[config.mk]
export PLATFORM = ihp-sg13g2
export DESIGN_NAME = eth_phy_mdio_ctrl
export DESIGN_NICKNAME = d
export VERILOG_FILES = /design/src/rtl/eth_phy_mdio_ctrl.sv
export SDC_FILE = /design/constraint.sdc
export NUM_CORES = 1
export LEC_CHECK = 0
export BUFFER_PORTS_ARGS = -buffer_cell sg13g2_buf_2
export CAP_MARGIN = 15
export CELL_PAD_IN_SITES_DETAIL_PLACEMENT = 1
export CELL_PAD_IN_SITES_GLOBAL_PLACEMENT = 2
export CORE_MARGIN = 20
export CORE_UTILIZATION = 43
export DETAILED_ROUTE_END_ITERATION = 10
export GPL_TIMING_DRIVEN = 0
export PLACE_DENSITY = 0.89
export SLEW_MARGIN = 20
export SYNTH_ARGS = -nofsm -noshare
export SYNTH_HDL_FRONTEND = slang
export SYNTH_SLANG_ARGS = --single-unit
[constraint.sdc]
create_clock -name clock -period 4.5 [get_ports clock]
set_clock_uncertainty 0.05 [all_clocks]
set_input_delay 1.125 -clock clock [delete_from_list [all_inputs] [get_ports clock]]
set_output_delay 1.125 -clock clock [all_outputs]
set_load 0.005 [all_outputs]
[src/rtl/eth_phy_mdio_ctrl.sv]
// Clause-22 MDIO management controller for the SGMII PHY: hardware-reset
// sequencing, three fixed configuration writes, then periodic reads of reg 1.
module eth_phy_mdio_ctrl #(
    parameter int         CLK_DIV       = 50,
    parameter logic [4:0] PHY_ADDR      = 5'd7,
    parameter int         RESET_HOLD    = 200000,
    parameter int         RESET_WAIT    = 1000000,
    parameter int         POLL_INTERVAL = 5000000
) (
    input  logic        clock,
    input  logic        reset,
    input  logic        restart,
    output logic        eth_reset_n,
    output logic        eth_mdc,
    output logic        eth_mdio_o,
    input  logic        eth_mdio_i,
    output logic        eth_mdio_t,
    output logic        init_done,
    output logic        link_up,
    output logic [15:0] phy_status,
    output logic        err
);
    localparam int TMAX_HW = (RESET_HOLD > RESET_WAIT) ? RESET_HOLD : RESET_WAIT;
    localparam int TMAX    = (TMAX_HW > POLL_INTERVAL) ? TMAX_HW : POLL_INTERVAL;
    localparam int TW      = (TMAX > 1) ? $clog2(TMAX) : 1;
    localparam int DW      = $clog2(2 * CLK_DIV);

    localparam logic [TW-1:0] HOLD_LAST  = TW'(RESET_HOLD - 1);
    localparam logic [TW-1:0] WAIT_LAST  = TW'(RESET_WAIT - 1);
    localparam logic [TW-1:0] POLL_LAST  = TW'(POLL_INTERVAL - 1);
    localparam logic [DW-1:0] DIV_SAMPLE = DW'(CLK_DIV - 1);
    localparam logic [DW-1:0] DIV_HALF   = DW'(CLK_DIV);
    localparam logic [DW-1:0] DIV_LAST   = DW'(2 * CLK_DIV - 1);
    localparam logic [5:0]    BIT_TA     = 6'd46;
    localparam logic [5:0]    BIT_LAST   = 6'd63;

    typedef enum logic [2:0] {
        ST_RST_HOLD,
        ST_RST_WAIT,
        ST_CFG,
        ST_POLL_WAIT,
        ST_POLL_RD
    } state_t;

    function automatic logic [4:0] cfg_reg(input logic [1:0] idx);
        case (idx)
            2'd0:    cfg_reg = 5'd27;
            2'd1:    cfg_reg = 5'd0;
            2'd2:    cfg_reg = 5'd4;
            default: cfg_reg = 5'd0;
        endcase
    endfunction

    function automatic logic [15:0] cfg_data(input logic [1:0] idx);
        case (idx)
            2'd0:    cfg_data = 16'h848B;
            2'd1:    cfg_data = 16'h9140;
            2'd2:    cfg_data = 16'h01E1;
            default: cfg_data = 16'h0000;
        endcase
    endfunction

    // Read frames leave TA/DATA as ones so mdio_o idles high while released.
    function automatic logic [63:0] build_frame(input logic rd, input logic [4:0] regad,
                                                input logic [15:0] data);
        build_frame = {32'hFFFF_FFFF, 2'b01, (rd ? 2'b10 : 2'b01), PHY_ADDR, regad,
                       (rd ? 18'h3_FFFF : {2'b10, data})};
    endfunction

    state_t          state_q, state_d;
    logic [TW-1:0]   tmr_q, tmr_d;
    logic [DW-1:0]   div_q, div_d;
    logic [5:0]      bit_q, bit_d;
    logic [1:0]      idx_q, idx_d;
    logic [16:0]     rd_q, rd_d;
    logic            init_q, init_d;
    logic            link_q, link_d;
    logic [15:0]     stat_q, stat_d;
    logic            err_q, err_d;
    logic            rstn_q, rstn_d;
    logic            mdc_q, mdc_d;
    logic            mdo_q, mdo_d;
    logic            mdt_q, mdt_d;
    logic            in_frame_s, frame_end_s, in_frame_d_s, rd_frame_s;
    logic [63:0]     frame_s;

    // Next-state: sequencing FSM, shared timer, bit engine and read capture.
    always_comb begin
        state_d     = state_q;
        tmr_d       = tmr_q;
        div_d       = div_q;
        bit_d       = bit_q;
        idx_d       = idx_q;
        rd_d        = rd_q;
        init_d      = init_q;
        link_d      = link_q;
        stat_d      = stat_q;
        err_d       = 1'b0;
        in_frame_s  = (state_q == ST_CFG) || (state_q == ST_POLL_RD);
        frame_end_s = in_frame_s && (bit_q == BIT_LAST) && (div_q == DIV_LAST);

        if (in_frame_s) begin
            if (div_q == DIV_LAST) begin
                div_d = '0;
                bit_d = bit_q + 6'd1;
            end else begin
                div_d = div_q + DW'(1);
            end
            // Last 17 samples end up as {TA bit 2, DATA[15:0]}.
            if (div_q == DIV_SAMPLE) begin
                rd_d = {rd_q[15:0], eth_mdio_i};
            end else begin
                rd_d = rd_q;
            end
        end else begin
            div_d = div_q;
        end

        case (state_q)
            ST_RST_HOLD: begin
                if (tmr_q == HOLD_LAST) begin
                    state_d = ST_RST_WAIT;
                    tmr_d   = '0;
                end else begin
                    tmr_d = tmr_q + TW'(1);
                end
            end
            ST_RST_WAIT: begin
                if (tmr_q == WAIT_LAST) begin
                    state_d = ST_CFG;
                    tmr_d   = '0;
                    idx_d   = 2'd0;
                    div_d   = '0;
                    bit_d   = 6'd0;
                end else begin
                    tmr_d = tmr_q + TW'(1);
                end
            end
            ST_CFG: begin
                if (frame_end_s && (idx_q == 2'd2)) begin
                    init_d  = 1'b1;
                    state_d = ST_POLL_WAIT;
                    tmr_d   = '0;
                end else if (frame_end_s) begin
                    idx_d = idx_q + 2'd1;
                end else begin
                    idx_d = idx_q;
                end
            end
            ST_POLL_WAIT: begin
                if (tmr_q == POLL_LAST) begin
                    state_d = ST_POLL_RD;
                    tmr_d   = '0;
                    div_d   = '0;
                    bit_d   = 6'd0;
                end else begin
                    tmr_d = tmr_q + TW'(1);
                end
            end
            ST_POLL_RD: begin
                if (frame_end_s && rd_q[16]) begin
                    state_d = ST_POLL_WAIT;
                    err_d   = 1'b1;
                    link_d  = 1'b0;
                end else if (frame_end_s) begin
                    state_d = ST_POLL_WAIT;
                    stat_d  = rd_q[15:0];
                    link_d  = rd_q[2];
                end else begin
                    state_d = ST_POLL_RD;
                end
            end
            default: begin
                state_d = ST_RST_HOLD;
                tmr_d   = '0;
            end
        endcase

        if (restart) begin
            state_d = ST_RST_HOLD;
            tmr_d   = '0;
            div_d   = '0;
            bit_d   = 6'd0;
            idx_d   = 2'd0;
            init_d  = 1'b0;
            link_d  = 1'b0;
            err_d   = 1'b0;
        end else begin
            err_d = err_d;
        end
    end

    // Output decode from next-state so pins line up with the bit counters.
    always_comb begin
        rd_frame_s   = (state_d == ST_POLL_RD);
        in_frame_d_s = (state_d == ST_CFG) || rd_frame_s;
        frame_s      = build_frame(rd_frame_s, rd_frame_s ? 5'd1 : cfg_reg(idx_d), cfg_data(idx_d));
        rstn_d       = (state_d != ST_RST_HOLD);
        if (in_frame_d_s) begin
            mdc_d = (div_d >= DIV_HALF);
            mdo_d = frame_s[BIT_LAST - bit_d];
            mdt_d = rd_frame_s && (bit_d >= BIT_TA);
        end else begin
            mdc_d = 1'b0;
            mdo_d = 1'b1;
            mdt_d = 1'b1;
        end
    end

    // State and output registers; reset clears status, restart keeps it.
    always_ff @(posedge clock) begin
        if (reset) begin
            state_q <= ST_RST_HOLD;
            tmr_q   <= '0;
            div_q   <= '0;
            bit_q   <= 6'd0;
            idx_q   <= 2'd0;
            rd_q    <= 17'd0;
            init_q  <= 1'b0;
            link_q  <= 1'b0;
            stat_q  <= 16'd0;
            err_q   <= 1'b0;
            rstn_q  <= 1'b0;
            mdc_q   <= 1'b0;
            mdo_q   <= 1'b1;
            mdt_q   <= 1'b1;
        end else begin
            state_q <= state_d;
            tmr_q   <= tmr_d;
            div_q   <= div_d;
            bit_q   <= bit_d;
            idx_q   <= idx_d;
            rd_q    <= rd_d;
            init_q  <= init_d;
            link_q  <= link_d;
            stat_q  <= stat_d;
            err_q   <= err_d;
            rstn_q  <= rstn_d;
            mdc_q   <= mdc_d;
            mdo_q   <= mdo_d;
            mdt_q   <= mdt_d;
        end
    end

    assign eth_reset_n = rstn_q;
    assign eth_mdc     = mdc_q;
    assign eth_mdio_o  = mdo_q;
    assign eth_mdio_t  = mdt_q;
    assign init_done   = init_q;
    assign link_up     = link_q;
    assign phy_status  = stat_q;
    assign err         = err_q;

endmodule

[ihp-sg13g2_excerpts/config.mk]
# Excerpt of ihp-sg13g2/config.mk
# The design's config.mk overrides what is set with ?=.
export DONT_USE_CELLS += \
sg13g2_lgcp_1 \
sg13g2_sighold \
sg13g2_slgcp_1 \
sg13g2_dfrbp_2
export IO_PLACER_V ?= Metal2
export IO_PLACER_H ?= Metal3
export MIN_ROUTING_LAYER    ?= Metal2
export MAX_ROUTING_LAYER    ?= Metal5
[ihp-sg13g2_excerpts/tech.lef]
# Excerpt of ihp-sg13g2/lef/sg13g2_tech.lef
LAYER Metal2
  TYPE ROUTING ;
  DIRECTION VERTICAL ;
  PITCH 0.48 ;
  WIDTH 0.20 ;
END Metal2
LAYER Metal3
  TYPE ROUTING ;
  DIRECTION HORIZONTAL ;
  PITCH 0.42 ;
  WIDTH 0.20 ;
END Metal3
LAYER Metal4
  TYPE ROUTING ;
  DIRECTION VERTICAL ;
  PITCH 0.48 ;
  WIDTH 0.20 ;
END Metal4
LAYER Metal5
  TYPE ROUTING ;
  DIRECTION HORIZONTAL ;
  PITCH 0.42 ;
  WIDTH 0.20 ;
END Metal5
# Excerpt of ihp-sg13g2/lef/sg13g2_stdcell.lef
SITE CoreSite
  CLASS CORE ;
  SIZE 0.48 BY 3.78 ;
END CoreSite
[ihp-sg13g2_excerpts/setRC.tcl]
# Excerpt of ihp-sg13g2/setRC.tcl
# Resistance in kohm and capacitance in pF, per um of wire. Final timing uses extracted values instead.
set_layer_rc -layer Metal2 -resistance 2.53519E-03 -capacitance 1.69121E-04
set_layer_rc -layer Metal3 -resistance 1.54329E-03 -capacitance 1.82832E-04
set_layer_rc -layer Metal4 -resistance 6.31424E-04 -capacitance 1.66454E-04
set_layer_rc -layer Metal5 -resistance 6.84051E-04 -capacitance 8.57431E-05
set_wire_rc -signal -resistance 2.07259E-03 -capacitance 1.73072E-04
set_wire_rc -clock -resistance 2.48603E-03 -capacitance 1.44812E-04
[ihp-sg13g2_excerpts/cells.lib]
/* An excerpt, not the whole library; the values are those that the flow read. It holds, for a
   selection of cell families, the type with the most total area after synthesis of the first run.
   Some cells of the worst setup path after layout of the first run are included. Some of that
   path's arcs have their delay table, with only the index points near the path's slews and loads.
   Further tables are examples, with their first few index points only. Other cells, attributes and
   tables are omitted. */
/* ihp-sg13g2/lib/sg13g2_stdcell_typ_1p20V_25C.lib */
library (sg13g2_stdcell_typ_1p20V_25C) {
  delay_model : table_lookup;
  capacitive_load_unit (1,pf);
  leakage_power_unit : "1pW";
  time_unit : "1ns";
  voltage_unit : "1V";
  nom_temperature : 25;
  nom_voltage : 1.2;
  operating_conditions (sg13g2_stdcell_typ_1p20V_25C) {
    process : 1;
    temperature : 25;
    voltage : 1.2;
  }
  lu_table_template (TIMING_DELAY_7x7ds1) {
    variable_1 : input_net_transition;
    variable_2 : total_output_net_capacitance;
  }
  power_lut_template (passive_POWER_7x1ds1) {
    variable_1 : input_transition_time;
  }
  cell (sg13g2_a21oi_1) {
    area : 9.072;
    cell_leakage_power : 114.477;
    pin (Y) {
      direction : "output";
      function : "!((A1*A2)+B1)";
    }
    pin (A1) {
      direction : "input";
      capacitance : 0.00301392;
    }
    pin (A2) {
      direction : "input";
      capacitance : 0.00304949;
    }
    pin (B1) {
      direction : "input";
      capacitance : 0.00287829;
    }
  }
  cell (sg13g2_buf_1) {
    area : 7.2576;
    pin (X) {
      direction : "output";
      function : "A";
      timing () {
        related_pin : "A";
        timing_sense : positive_unate;
        timing_type : combinational;
        cell_rise (TIMING_DELAY_7x7ds1) {
          index_1 ("0.0186, 0.0966, 0.174, 0.3294, 0.6408");
          index_2 ("0.001, 0.0234, 0.039, 0.0648");
          values ( \
            "0.0497009, 0.115315, 0.158891, 0.230819", \
            "0.0829743, 0.149228, 0.192875, 0.26469", \
            "0.103788, 0.170779, 0.214343, 0.286279", \
            "0.132908, 0.202704, 0.246186, 0.317797", \
            "0.172056, 0.249008, 0.292117, 0.363637" \
          );
        }
      }
    }
    pin (A) {
      direction : "input";
      capacitance : 0.00226339;
    }
  }
  cell (sg13g2_dfrbpq_1) {
    area : 48.9888;
    cell_leakage_power : 510.516;
    pin (Q) {
      direction : "output";
      function : "IQ";
    }
    pin (CLK) {
      direction : "input";
      capacitance : 0.00276968;
      internal_power () {
        rise_power (passive_POWER_7x1ds1) {
          index_1 ("0.0186, 0.0966");
          values ( \
            "0.0110468, 0.0106605" \
          );
        }
      }
    }
    pin (D) {
      direction : "input";
      capacitance : 0.00141962;
    }
    pin (RESET_B) {
      direction : "input";
      capacitance : 0.00508666;
    }
    ff (IQ,IQN) {
      clear : "RESET_B'";
      clocked_on : "CLK";
      next_state : "D";
    }
  }
  cell (sg13g2_nand2_1) {
    area : 7.2576;
    cell_leakage_power : 81.2456;
    pin (Y) {
      direction : "output";
      function : "!(A*B)";
    }
    pin (A) {
      direction : "input";
      capacitance : 0.00288593;
    }
    pin (B) {
      direction : "input";
      capacitance : 0.00297812;
    }
  }
  cell (sg13g2_nor2_1) {
    area : 7.2576;
    cell_leakage_power : 82.9235;
    pin (Y) {
      direction : "output";
      function : "!(A+B)";
      timing () {
        related_pin : "A";
        timing_sense : negative_unate;
        timing_type : combinational;
        cell_fall (TIMING_DELAY_7x7ds1) {
          index_1 ("0.174, 0.3294");
          index_2 ("0.001, 0.0234");
          values ( \
            "0.0665129, 0.158645", \
            "0.0866908, 0.21205" \
          );
        }
      }
    }
    pin (A) {
      direction : "input";
      capacitance : 0.00304068;
    }
    pin (B) {
      direction : "input";
      capacitance : 0.00291906;
    }
  }
  cell (sg13g2_or2_1) {
    area : 9.072;
    pin (X) {
      direction : "output";
      function : "(A+B)";
      timing () {
        related_pin : "A";
        timing_sense : positive_unate;
        timing_type : combinational;
        cell_rise (TIMING_DELAY_7x7ds1) {
          index_1 ("0.174, 0.3294, 0.6408");
          index_2 ("0.001, 0.0234");
          values ( \
            "0.117497, 0.184864", \
            "0.152188, 0.221451", \
            "0.198737, 0.275622" \
          );
        }
      }
    }
    pin (A) {
      direction : "input";
      capacitance : 0.00246875;
    }
    pin (B) {
      direction : "input";
      capacitance : 0.00229712;
    }
  }
}
# Word level (Yosys, flattened, before mapping)
# Index checks and enable logic that the tools add are counted.
[totals]
inputBits = 4
regBits = 81
word_cells = 100
out_inout_bits = 23
[op_classes]
n_mux = 40
reduce_logical = 19
eq_ne = 16
order_cmp = 3
bitwise = 3
add_sub_neg = 5
[ops]
columns = ["op", "n"]
rows = [
  ["$pmux W23 S5", 1],
  ["$mux W23", 4],
  ["$pmux W16 S3", 1],
  ["$mux W7", 5],
  ["$mux W6", 5],
  ["$add A23 B1 Y23 const B", 1],
  ["$eq A23 B18 Y1 const B", 1],
  ["$eq A23 B20 Y1 const B", 1],
  ["$eq A23 B23 Y1 const B", 1],
  ["$mux W3", 7],
  ["$mux W17", 1],
  ["$pmux W3 S5", 1],
  ["$pmux W7 S2", 1],
  ["$pmux W6 S2", 1],
  ["$mux W2", 5],
  ["$pmux W5 S2", 1],
  ["$eq A3 B2 Y1 const B", 3],
  ["$reduce_and A2 Y1", 4],
  ["$add A7 B1 Y7 const B", 1],
  ["$eq A7 B6 Y1 const B", 1],
  ["$eq A7 B7 Y1 const B", 1],
  ["$ge A7 B6 Y1 const B", 1],
  ["$lt A6 B7 Y1 const B", 1],
  ["$add A6 B1 Y6 const B", 1],
  ["23 further kinds", 36],
]

# Depth between registers and ports, before layout
# Gate-level depths: netlist of the first run.
[depth]
word_depth = 13
mapped_depth = 12
depth_no_buf = 9

# Least setup slack after synthesis of the first run
# Ideal clock, no wire load.
[synth_path]
path_kind = "input to register"
from = "input restart"
to = "register mdo_q, in the netlist eth_mdio_o"
arrival_ps = 2021
path_stages = 9
path_buffers = 2
path_slack_ps = 2300
setup_time_ps = 129
t_required_ps = 4321
path_cell_list = "buf_1 > or4_1 > a22oi_1 > buf_1 > or2_1 > nand3_1 > nand4_1 > nand4_1 > o21ai_1"
[synth_via]
elab_chain_cells = 6
elab_cells_between_ends = 19
classes_between = "1 x add/sub; 4 x eq/ne; 10 x mux; 1 x bitwise; 3 x reduce/logical"
[synth_lines]
columns = ["element", "line", "text"]
rows = [
  ["start: declaration", "12", "input logic restart,"],
  ["branches (longest 6 deep; another with $sub A6 B6 Y6)", "-", ""],
  ["end signal: assignment", "240", "mdo_q <= mdo_d;"],
  ["end: declaration", "82", "logic mdo_q, mdo_d;"],
]
# Several ways; the timed one is not identified. The select of a mux whose other input is x is not followed.
# A chain may end at the register's enable or synchronous reset.

# Final worst setup path of the first run
[layout_path]
from = "input restart"
to = "register tmr_q[0]"
[layout_via]
elab_chain_cells = 1
[layout_lines]
columns = ["element", "line", "text"]
rows = [
  ["$reduce_or A2 Y1 (no source line)", "-", ""],
  ["end signal: assignment", "229", "tmr_q <= tmr_d;"],
  ["end: declaration", "71", "logic [TW-1:0] tmr_q, tmr_d;"],
]
# No other way between the ends.

# Use of the excerpt's cells after synthesis of the first run
[synth_cell_usage]
columns = ["cell", "n", "area_um2"]
rows = [
  ["dfrbpq_1", 81, 3968.1],
  ["nand2_1", 95, 689.5],
  ["a21oi_1", 68, 616.9],
  ["nor2_1", 65, 471.7],
  ["buf_1", 29, 210.5],
  ["or2_1", 7, 63.5],
  ["types not in the excerpt (29)", 230, 2456.4],
  ["total", 575, 8476.6],
]

# Cell delays on the worst setup path of the routed design of the first run
# With extracted wires. A load is pins plus wire; the timer also models wire resistance, so a delay can differ from the table's value at that load.
[layout_launch]
path_kind = "input to register"
input_arrival_ns = 1.1250
[layout_path_arcs]
columns = ["cell", "arc", "edge_in_out", "wire_delay_in_ns", "input_slew_ns", "load_cap_pF", "arc_delay_ns"]
rows = [
  ["buf_1", "A->X", "rise->rise", 0.0000, 0.0001, 0.0286, 0.1213],
  ["buf_1", "A->X", "rise->rise", 0.0007, 0.1222, 0.0116, 0.1213],
  ["buf_1", "A->X", "rise->rise", 0.0001, 0.0578, 0.0483, 0.2014],
  ["or2_1", "A->X", "rise->rise", 0.0008, 0.2013, 0.0116, 0.1555],
  ["buf_1", "A->X", "rise->rise", 0.0001, 0.0593, 0.0286, 0.1473],
  ["buf_1", "A->X", "rise->rise", 0.0002, 0.1226, 0.0480, 0.2246],
  ["buf_1", "A->X", "rise->rise", 0.0002, 0.2002, 0.0332, 0.2031],
  ["buf_1", "A->X", "rise->rise", 0.0002, 0.1416, 0.0489, 0.2324],
  ["nor2_1", "A->Y", "rise->fall", 0.0010, 0.2040, 0.0032, 0.0800],
]
[layout_path_end]
arrival_ns = 2.6154
t_required_ns = 4.6212
path_slack_ns = 2.0058

==> metrics.txt, run 1 <==
pins over their fanout limit 1; Final Hold Fails 0; postcts setup bufs 0; setup_tns 0 ns; global route total overflow 0; Critical Path RT between 4 and 5 ns; Hold Crit Depth 2; critical path's top delay family buffers and inverters; Filler Cells Inserted 1349; Setup crit start kind input port; DR vias/cell between 5 and 6; H-tree depth 4; final worst slack 2.01 ns; Layout Cells excl Fill 730; r2r setup slk ~2.2 ns; post-DR wirelength/cell around 25 um; Worst-Skew Late Latency 0.30 ns; Reg2Reg Depth 11; Die ar. between 30000 and 40000 um^2; Synth Instances 575; cts hold-fix bufs 0; minimum clock period between 2 and 2.5 ns; synthesized cell area 8480 um^2; cells along the critical path buf_1 > buf_1 > buf_1 > or2_1 > buf_1 > buf_1 > buf_1 > buf_1 > nor2_1; wire length of the first global-routing pass roughly 30000 um; Synth Warn # 1; Worst path max stage delay 0.23 ns; initial cell density of the core 0.444; Clock Tree Buf Depth 2; Power per Cell Area 175 nW/um^2; ranking of synthesized cells by area dfrbpq_1 47%, nand2_1 8.1%, a21oi_1 7.3%; mean post-synth cell area about 15 um^2; actual slew at the worst max-slew pin 0.412 ns; CP max stage cell buf_1; layout cell share with drive strength beyond 1 0.0808; f_max 401 MHz; Nets between 700 and 800; Hold Crit Endpoint phy_status[3]$_SDFFE_PP0P_; Leakage Power 522 nW; die height 180 um; dpl ws between 1.5 and 2 ns; final number of setup-violating endpoints 0; Critical Path Sink Type flip-flop; placed wire-length estimate ~14000 um; CTS sink count 81; CP Class input port to flip-flop; TAP cells 0; CP arrival 2.62 ns; Final Total Pwr ~1.8 mW; largest net degree at the start of global routing 17; Die W approximately 180 um; Yosys top cell area share 0.468; Total GRT Usage 0.0783; Area after DPL 9410 um^2; crit path buf inv count 7; First-pass DRT Iterations 4; routed vias 4221; CP dominant cell by count buf_1; initial detailed-routing violation count between 150 and 200; R2R Path End phy_status[13]$_SDFFE_PP0P_; cell taking the most area after synthesis dfrbpq_1; # Max-Cap Violations 0; distinct cell type count after synthesis 35; core outline area about 19000 um^2; Finished Cell Area slightly above 10000 um^2; CTS tree built; total wire length about 18000 um; relative slew slack 0.836; Max FO, Critical Path 8; status complete, but fails checks; Peak VDD IR 1970 uV; Final Max Slew Viols 0; placer congestion estimate 0.490; Hold WS approximately 0.24 ns; Layout Utilization 0.537; sequential area share after synthesis 0.468; IO Count 27; Port Buf Inserts 24; # resized after CTS 0; n_diodes 0; post-route ant nets 0; Root Driver buf_8; clk slew on worst S/H paths around 0.03 ns; number of cell rows 36; hold_sp phy_status[3]$_SDFFE_PP0P_; DRC 0; worst r2r src state_q[0]$_SDFF_PP0_; RSZ-0062 raised after global routing false; initial antenna violation count 0; Final Cycle Share 0.554; synth-to-layout area growth 20.8%; vias in the first global route 4559; failing checks max-fanout violations; post-synthesis register bit count a little over 80; worst hold path type flip-flop to flip-flop; total CTS buffers 17; # placed instances roughly 700
[cell usage after synthesis, drive strengths merged]
| library cell | instances |
|---|---|
| a21o | 6 |
| a21oi | 70 |
| a221oi | 9 |
| a22oi | 7 |
| and2 | 13 |
| and3 | 6 |
| and4 | 5 |
| buf | 39 |
| dfrbpq | 81 |
| inv | 20 |
| mux2 | 1 |
| nand2 | 96 |
| nand2b | 10 |
| nand3 | 18 |
| nand3b | 4 |
| nand4 | 17 |
| nor2 | 65 |
| nor2b | 10 |
| nor3 | 18 |
| nor4 | 14 |
| o21ai | 30 |
| or2 | 7 |
| or3 | 5 |
| or4 | 3 |
| tiehi | 1 |
| xnor2 | 11 |
| xor2 | 9 |
[worst max path at each step]
stage,startpoint,slack [ns],depth (start not counted),end
6_report,restart,2.01,9,tmr_q[0]$_SDFFE_PP0P_
5_1_grt,restart,1.81,9,tmr_q[7]$_SDFFE_PP0P_
4_1_cts,restart,1.93,9,tmr_q[5]$_SDFFE_PP0P_
3_5_place_dp,restart,1.62,9,tmr_q[5]$_SDFFE_PP0P_
3_3_place_gp,restart,1.98,6,idx_q[1]$_SDFF_PP0_
2_1_floorplan,restart,2.30,9,eth_mdio_o$_SDFF_PP1_
[cell usage in the layout (no fill, tap or decap), types with 12 or more instances in the layout]
master | synthesis | layout
inv_1 | 20 | 35
and2_1 | 12 | 12
buf_1 | 29 | 48
tiehi | 1 | 81
buf_2 | 7 | 31
nor2_1 | 65 | 65
a21oi_1 | 68 | 68
nand2_1 | 95 | 95
nand4_1 | 17 | 17
nand3_1 | 18 | 18
o21ai_1 | 30 | 30
dfrbpq_1 | 81 | 81
nor3_1 | 17 | 17
buf_16 | 0 | 16
[worst register-to-register path, stage by stage, from the launching register on]
cell and delay [ns]:
dfrbpq_1 0.17, buf_2 0.08, buf_1 0.15, nor2b_1 0.20
nand2_2 0.18, nor3_1 0.25, nand2_1 0.18, nor2_1 0.30
buf_1 0.19, buf_1 0.20, nand2_1 0.09, a21oi_1 0.11
[flip-flops by register name (all words and copies together), names as in the netlist]
| signal | count |
|---|---|
| bit_q | 6 |
| div_q | 7 |
| err | 1 |
| eth_mdc | 1 |
| eth_mdio_o | 1 |
| eth_mdio_t | 1 |
| eth_reset_n | 1 |
| idx_q | 2 |
| init_done | 1 |
| link_up | 1 |
| phy_status | 16 |
| rd_q | 17 |
| state_q | 3 |
| tmr_q | 23 |
[logic make-up (layout without fill, tap and decap cells)]
logic type                Yosys count  count (layout)  synth area share
buffers and inverters              59             134            0.0524
DFF                                81              81             0.468
other                               1              81          0.000856
xor gates and xnor gates           20              20            0.0342
muxes                               1               1           0.00214
AOI/OAI and AO/OA                 122             122             0.142
and+or+nand+nor                   291             291             0.301
[power breakdown]
part	internal (mW)	switching, mW	total [mW]
logic	0.00453	0.0203	0.0249
clock network	0.542	0.255	0.797
registers	0.973	0.000415	0.973
total	1.52	0.275	1.80
[metal layers]
metal / global-route usage / wire length (um) / share of wire
Metal2: 0.201 / 10100 / 0.56
Metal5: 0 / 0 / 0
Metal4: 0.000412 / 358 / 0.020
Metal3: 0.121 / 7740 / 0.43
[area by class of cell]
type / count / area, um^2 / share of cell area
buffer: 39 / 336 / 0.0328
clock buffer: 17 / 749 / 0.0731
clock inverter: 15 / 81.6 / 0.00797
inverter: 20 / 109 / 0.0106
multi-input combinational: 434 / 4060 / 0.396
sequential: 81 / 3970 / 0.387
tie: 81 / 588 / 0.0574
timing repair buffer: 43 / 356 / 0.0347
(Power assumes the default switching activity.)
==> inputs of run 2 (changes only) <==
--- a/config.mk
+++ b/config.mk
@@ -10,10 +10,10 @@
 export CELL_PAD_IN_SITES_DETAIL_PLACEMENT = 1
 export CELL_PAD_IN_SITES_GLOBAL_PLACEMENT = 2
 export CORE_MARGIN = 20
-export CORE_UTILIZATION = 43
+export CORE_UTILIZATION = 40
 export DETAILED_ROUTE_END_ITERATION = 10
 export GPL_TIMING_DRIVEN = 0
-export PLACE_DENSITY = 0.89
+export PLACE_DENSITY = 0.83
 export SLEW_MARGIN = 20
 export SYNTH_ARGS = -nofsm -noshare
 export SYNTH_HDL_FRONTEND = slang
==> constraint.sdc (replaced) <==
create_clock -name clock -period 2.55 [get_ports clock]
set_clock_uncertainty 0.05 [all_clocks]
set_input_delay 0.6375 -clock clock [delete_from_list [all_inputs] [get_ports clock]]
set_output_delay 0.6375 -clock clock [all_outputs]
set_load 0.005 [all_outputs]
==> run 2 against run 1 <==
- the run still ends with max-fanout violations unresolved
- worst hold slack got worse by 0.0022 ns
- sequential power increased by 77%
- largest cell class unchanged
- non-clock buffer count unchanged
- sequential cell count unchanged
- sequential share of layout area unchanged
- final cell count unchanged
- worst setup slack got worse by 1.7 ns
==> metrics.txt, run 2 (synthesis gave the netlist of run 1 again) <==
Metal4 Use GR 0.00197; setup_tns 0 ns; initial antenna violation count 0; critical path endpoint phy_status[7]$_SDFFE_PP0P_; number of cell rows 37; routed vias about 4300; RSZ-0062 raised after global routing false; vias in the first global route 4512; Biggest register tmr_q; GR Metal3 Demand/Resource 0.114; layout cell share with drive strength beyond 1 0.0808; Final Max Slew Viols 0; # Max-Cap Violations 0; Port Buf Inserts 24; core outline area 20300 um^2; # placed instances around 700; pins over their fanout limit 1; post-DR wirelength/cell 24.7 um; wire length of the first global-routing pass 28900 um; commonest cells after routing, fill and taps aside 95 x nand2_1, 81 x dfrbpq_1, 81 x tiehi, 68 x a21oi_1, 65 x nor2_1; die height between 150 and 200 um; initial detailed-routing violation count 175; failing checks max-fanout violations; final worst slack approximately 0.28 ns; Clock Tree Buf Depth 2; Die W between 150 and 200 um; postcts setup bufs 0; TAP cells 0; CTS sink count slightly above 80; final number of setup-violating endpoints 0; Final Hold Fails 0; Critical Path RT 2.66 ns; First-pass DRT Iterations 4; Area after DPL 9410 um^2; actual slew at the worst max-slew pin around 0.42 ns; Worst-Skew Late Latency around 0.30 ns; # resized after CTS 0; Finished Cell Area just over 10000 um^2; most common cell after layout, fill and taps aside nand2_1; Power per Cell Area ~310 nW/um^2; CP startpoint state_q[0]$_SDFF_PP0_; IO Count 27; f_max ~440 MHz; Total GRT Usage 0.0734; Leakage Power 600 nW; post-route ant nets 0; n_diodes 0; dpl ws ~0.15 ns; initial cell density of the core 0.418; R2R Path End phy_status[7]$_SDFFE_PP0P_; Max FO, Critical Path 8; status complete, but fails checks; total wire length about 18000 um; global-route track usage on Metal2 0.187; r2r setup slk between 0.2 and 0.3 ns; placed wire-length estimate 14100 um; CTS tree built; cts hold-fix bufs 0; DRC 0; Die ar. 34400 um^2; Reg2Reg Depth 11; Final Cycle Share 0.890; Root Driver buf_8; clk slew on worst S/H paths roughly 0.03 ns; Critical Path Sink Type flip-flop; DR vias/cell slightly below 6; Setup crit start kind flip-flop; CP Class flip-flop to flip-flop; worst hold path type flip-flop to flip-flop; global route total overflow 0; GRT busiest layer Metal2; Layout Cells excl Fill 730; placer congestion estimate around 0.49; largest net degree at the start of global routing 17; minimum clock period roughly 2.3 ns; CP arrival around 2.4 ns; relative slew slack 0.833; synth-to-layout area growth 20.8%; Nets approximately 720; Peak VDD IR between 4000 and 5000 uV; flip-flop count of the largest register after layout 23; worst r2r src state_q[0]$_SDFF_PP0_; Final Total Pwr ~3.2 mW; total CTS buffers 17; H-tree depth 4
## run 2: cell counts in the layout (fill, tap and decap cells not counted)
No cell type changed its count.
## run 2: worst max-delay path: stages (launching register included)
cell and delay, ns:
dfrbpq_1 0.17, buf_2 0.08, buf_1 0.15, nor2b_1 0.21, nand2_2 0.20, nor3_1 0.25, nand2_1 0.18, nor2_1 0.28
buf_1 0.19, buf_1 0.20, nand2_1 0.09, a21oi_1 0.09
## run 2: how the worst min path moves through the flow
stage,startpoint,cells past startpoint,slack [ns],to
detailed placement,phy_status[13]$_SDFFE_PP0P_,2,0.24,phy_status[13]$_SDFFE_PP0P_
CTS,phy_status[1]$_SDFFE_PP0P_,2,0.24,phy_status[1]$_SDFFE_PP0P_
finish,phy_status[1]$_SDFFE_PP0P_,2,0.24,phy_status[1]$_SDFFE_PP0P_
global route,phy_status[10]$_SDFFE_PP0P_,2,0.27,phy_status[10]$_SDFFE_PP0P_
global placement,init_done$_SDFFE_PP0P_,2,0.23,init_done$_SDFFE_PP0P_
floorplan,init_done$_SDFFE_PP0P_,2,0.23,init_done$_SDFFE_PP0P_
## run 2: per-layer routing
metal	routed length, um	part of all wire
Metal5	0	0
Metal4	291	0.016
Metal2	9940	0.55
Metal3	7800	0.43
## run 2: final cells by class
type | count | area [um^2]
repair buffers | 43 | 356
inverters | 20 | 109
multi-input cells | 434 | 4060
fillers | 1446 | 10000
clock inverters | 15 | 81.6
flip-flops and latches | 81 | 3970
tie cells | 81 | 588
plain buffers | 39 | 336
clock buffers | 17 | 749
## run 2: power by group
group | switching (mW) | total (mW) | internal [mW]
Combinational | 0.0361 | 0.0441 | 0.00800
Sequential | 0.000861 | 1.72 | 1.72
Clock | 0.445 | 1.40 | 0.956
Total | 0.482 | 3.16 | 2.68
## run 2: stage by stage
| stage | util | hold slack, ns |
|---|---|---|
| finish | 0.505 | 0.242 |
| global route | 0.505 | 0.267 |
| CTS | 0.505 | 0.245 |
| detailed placement | 0.464 | 0.239 |
| global placement | 0.457 | 0.231 |
| floorplan | - | 0.228 |
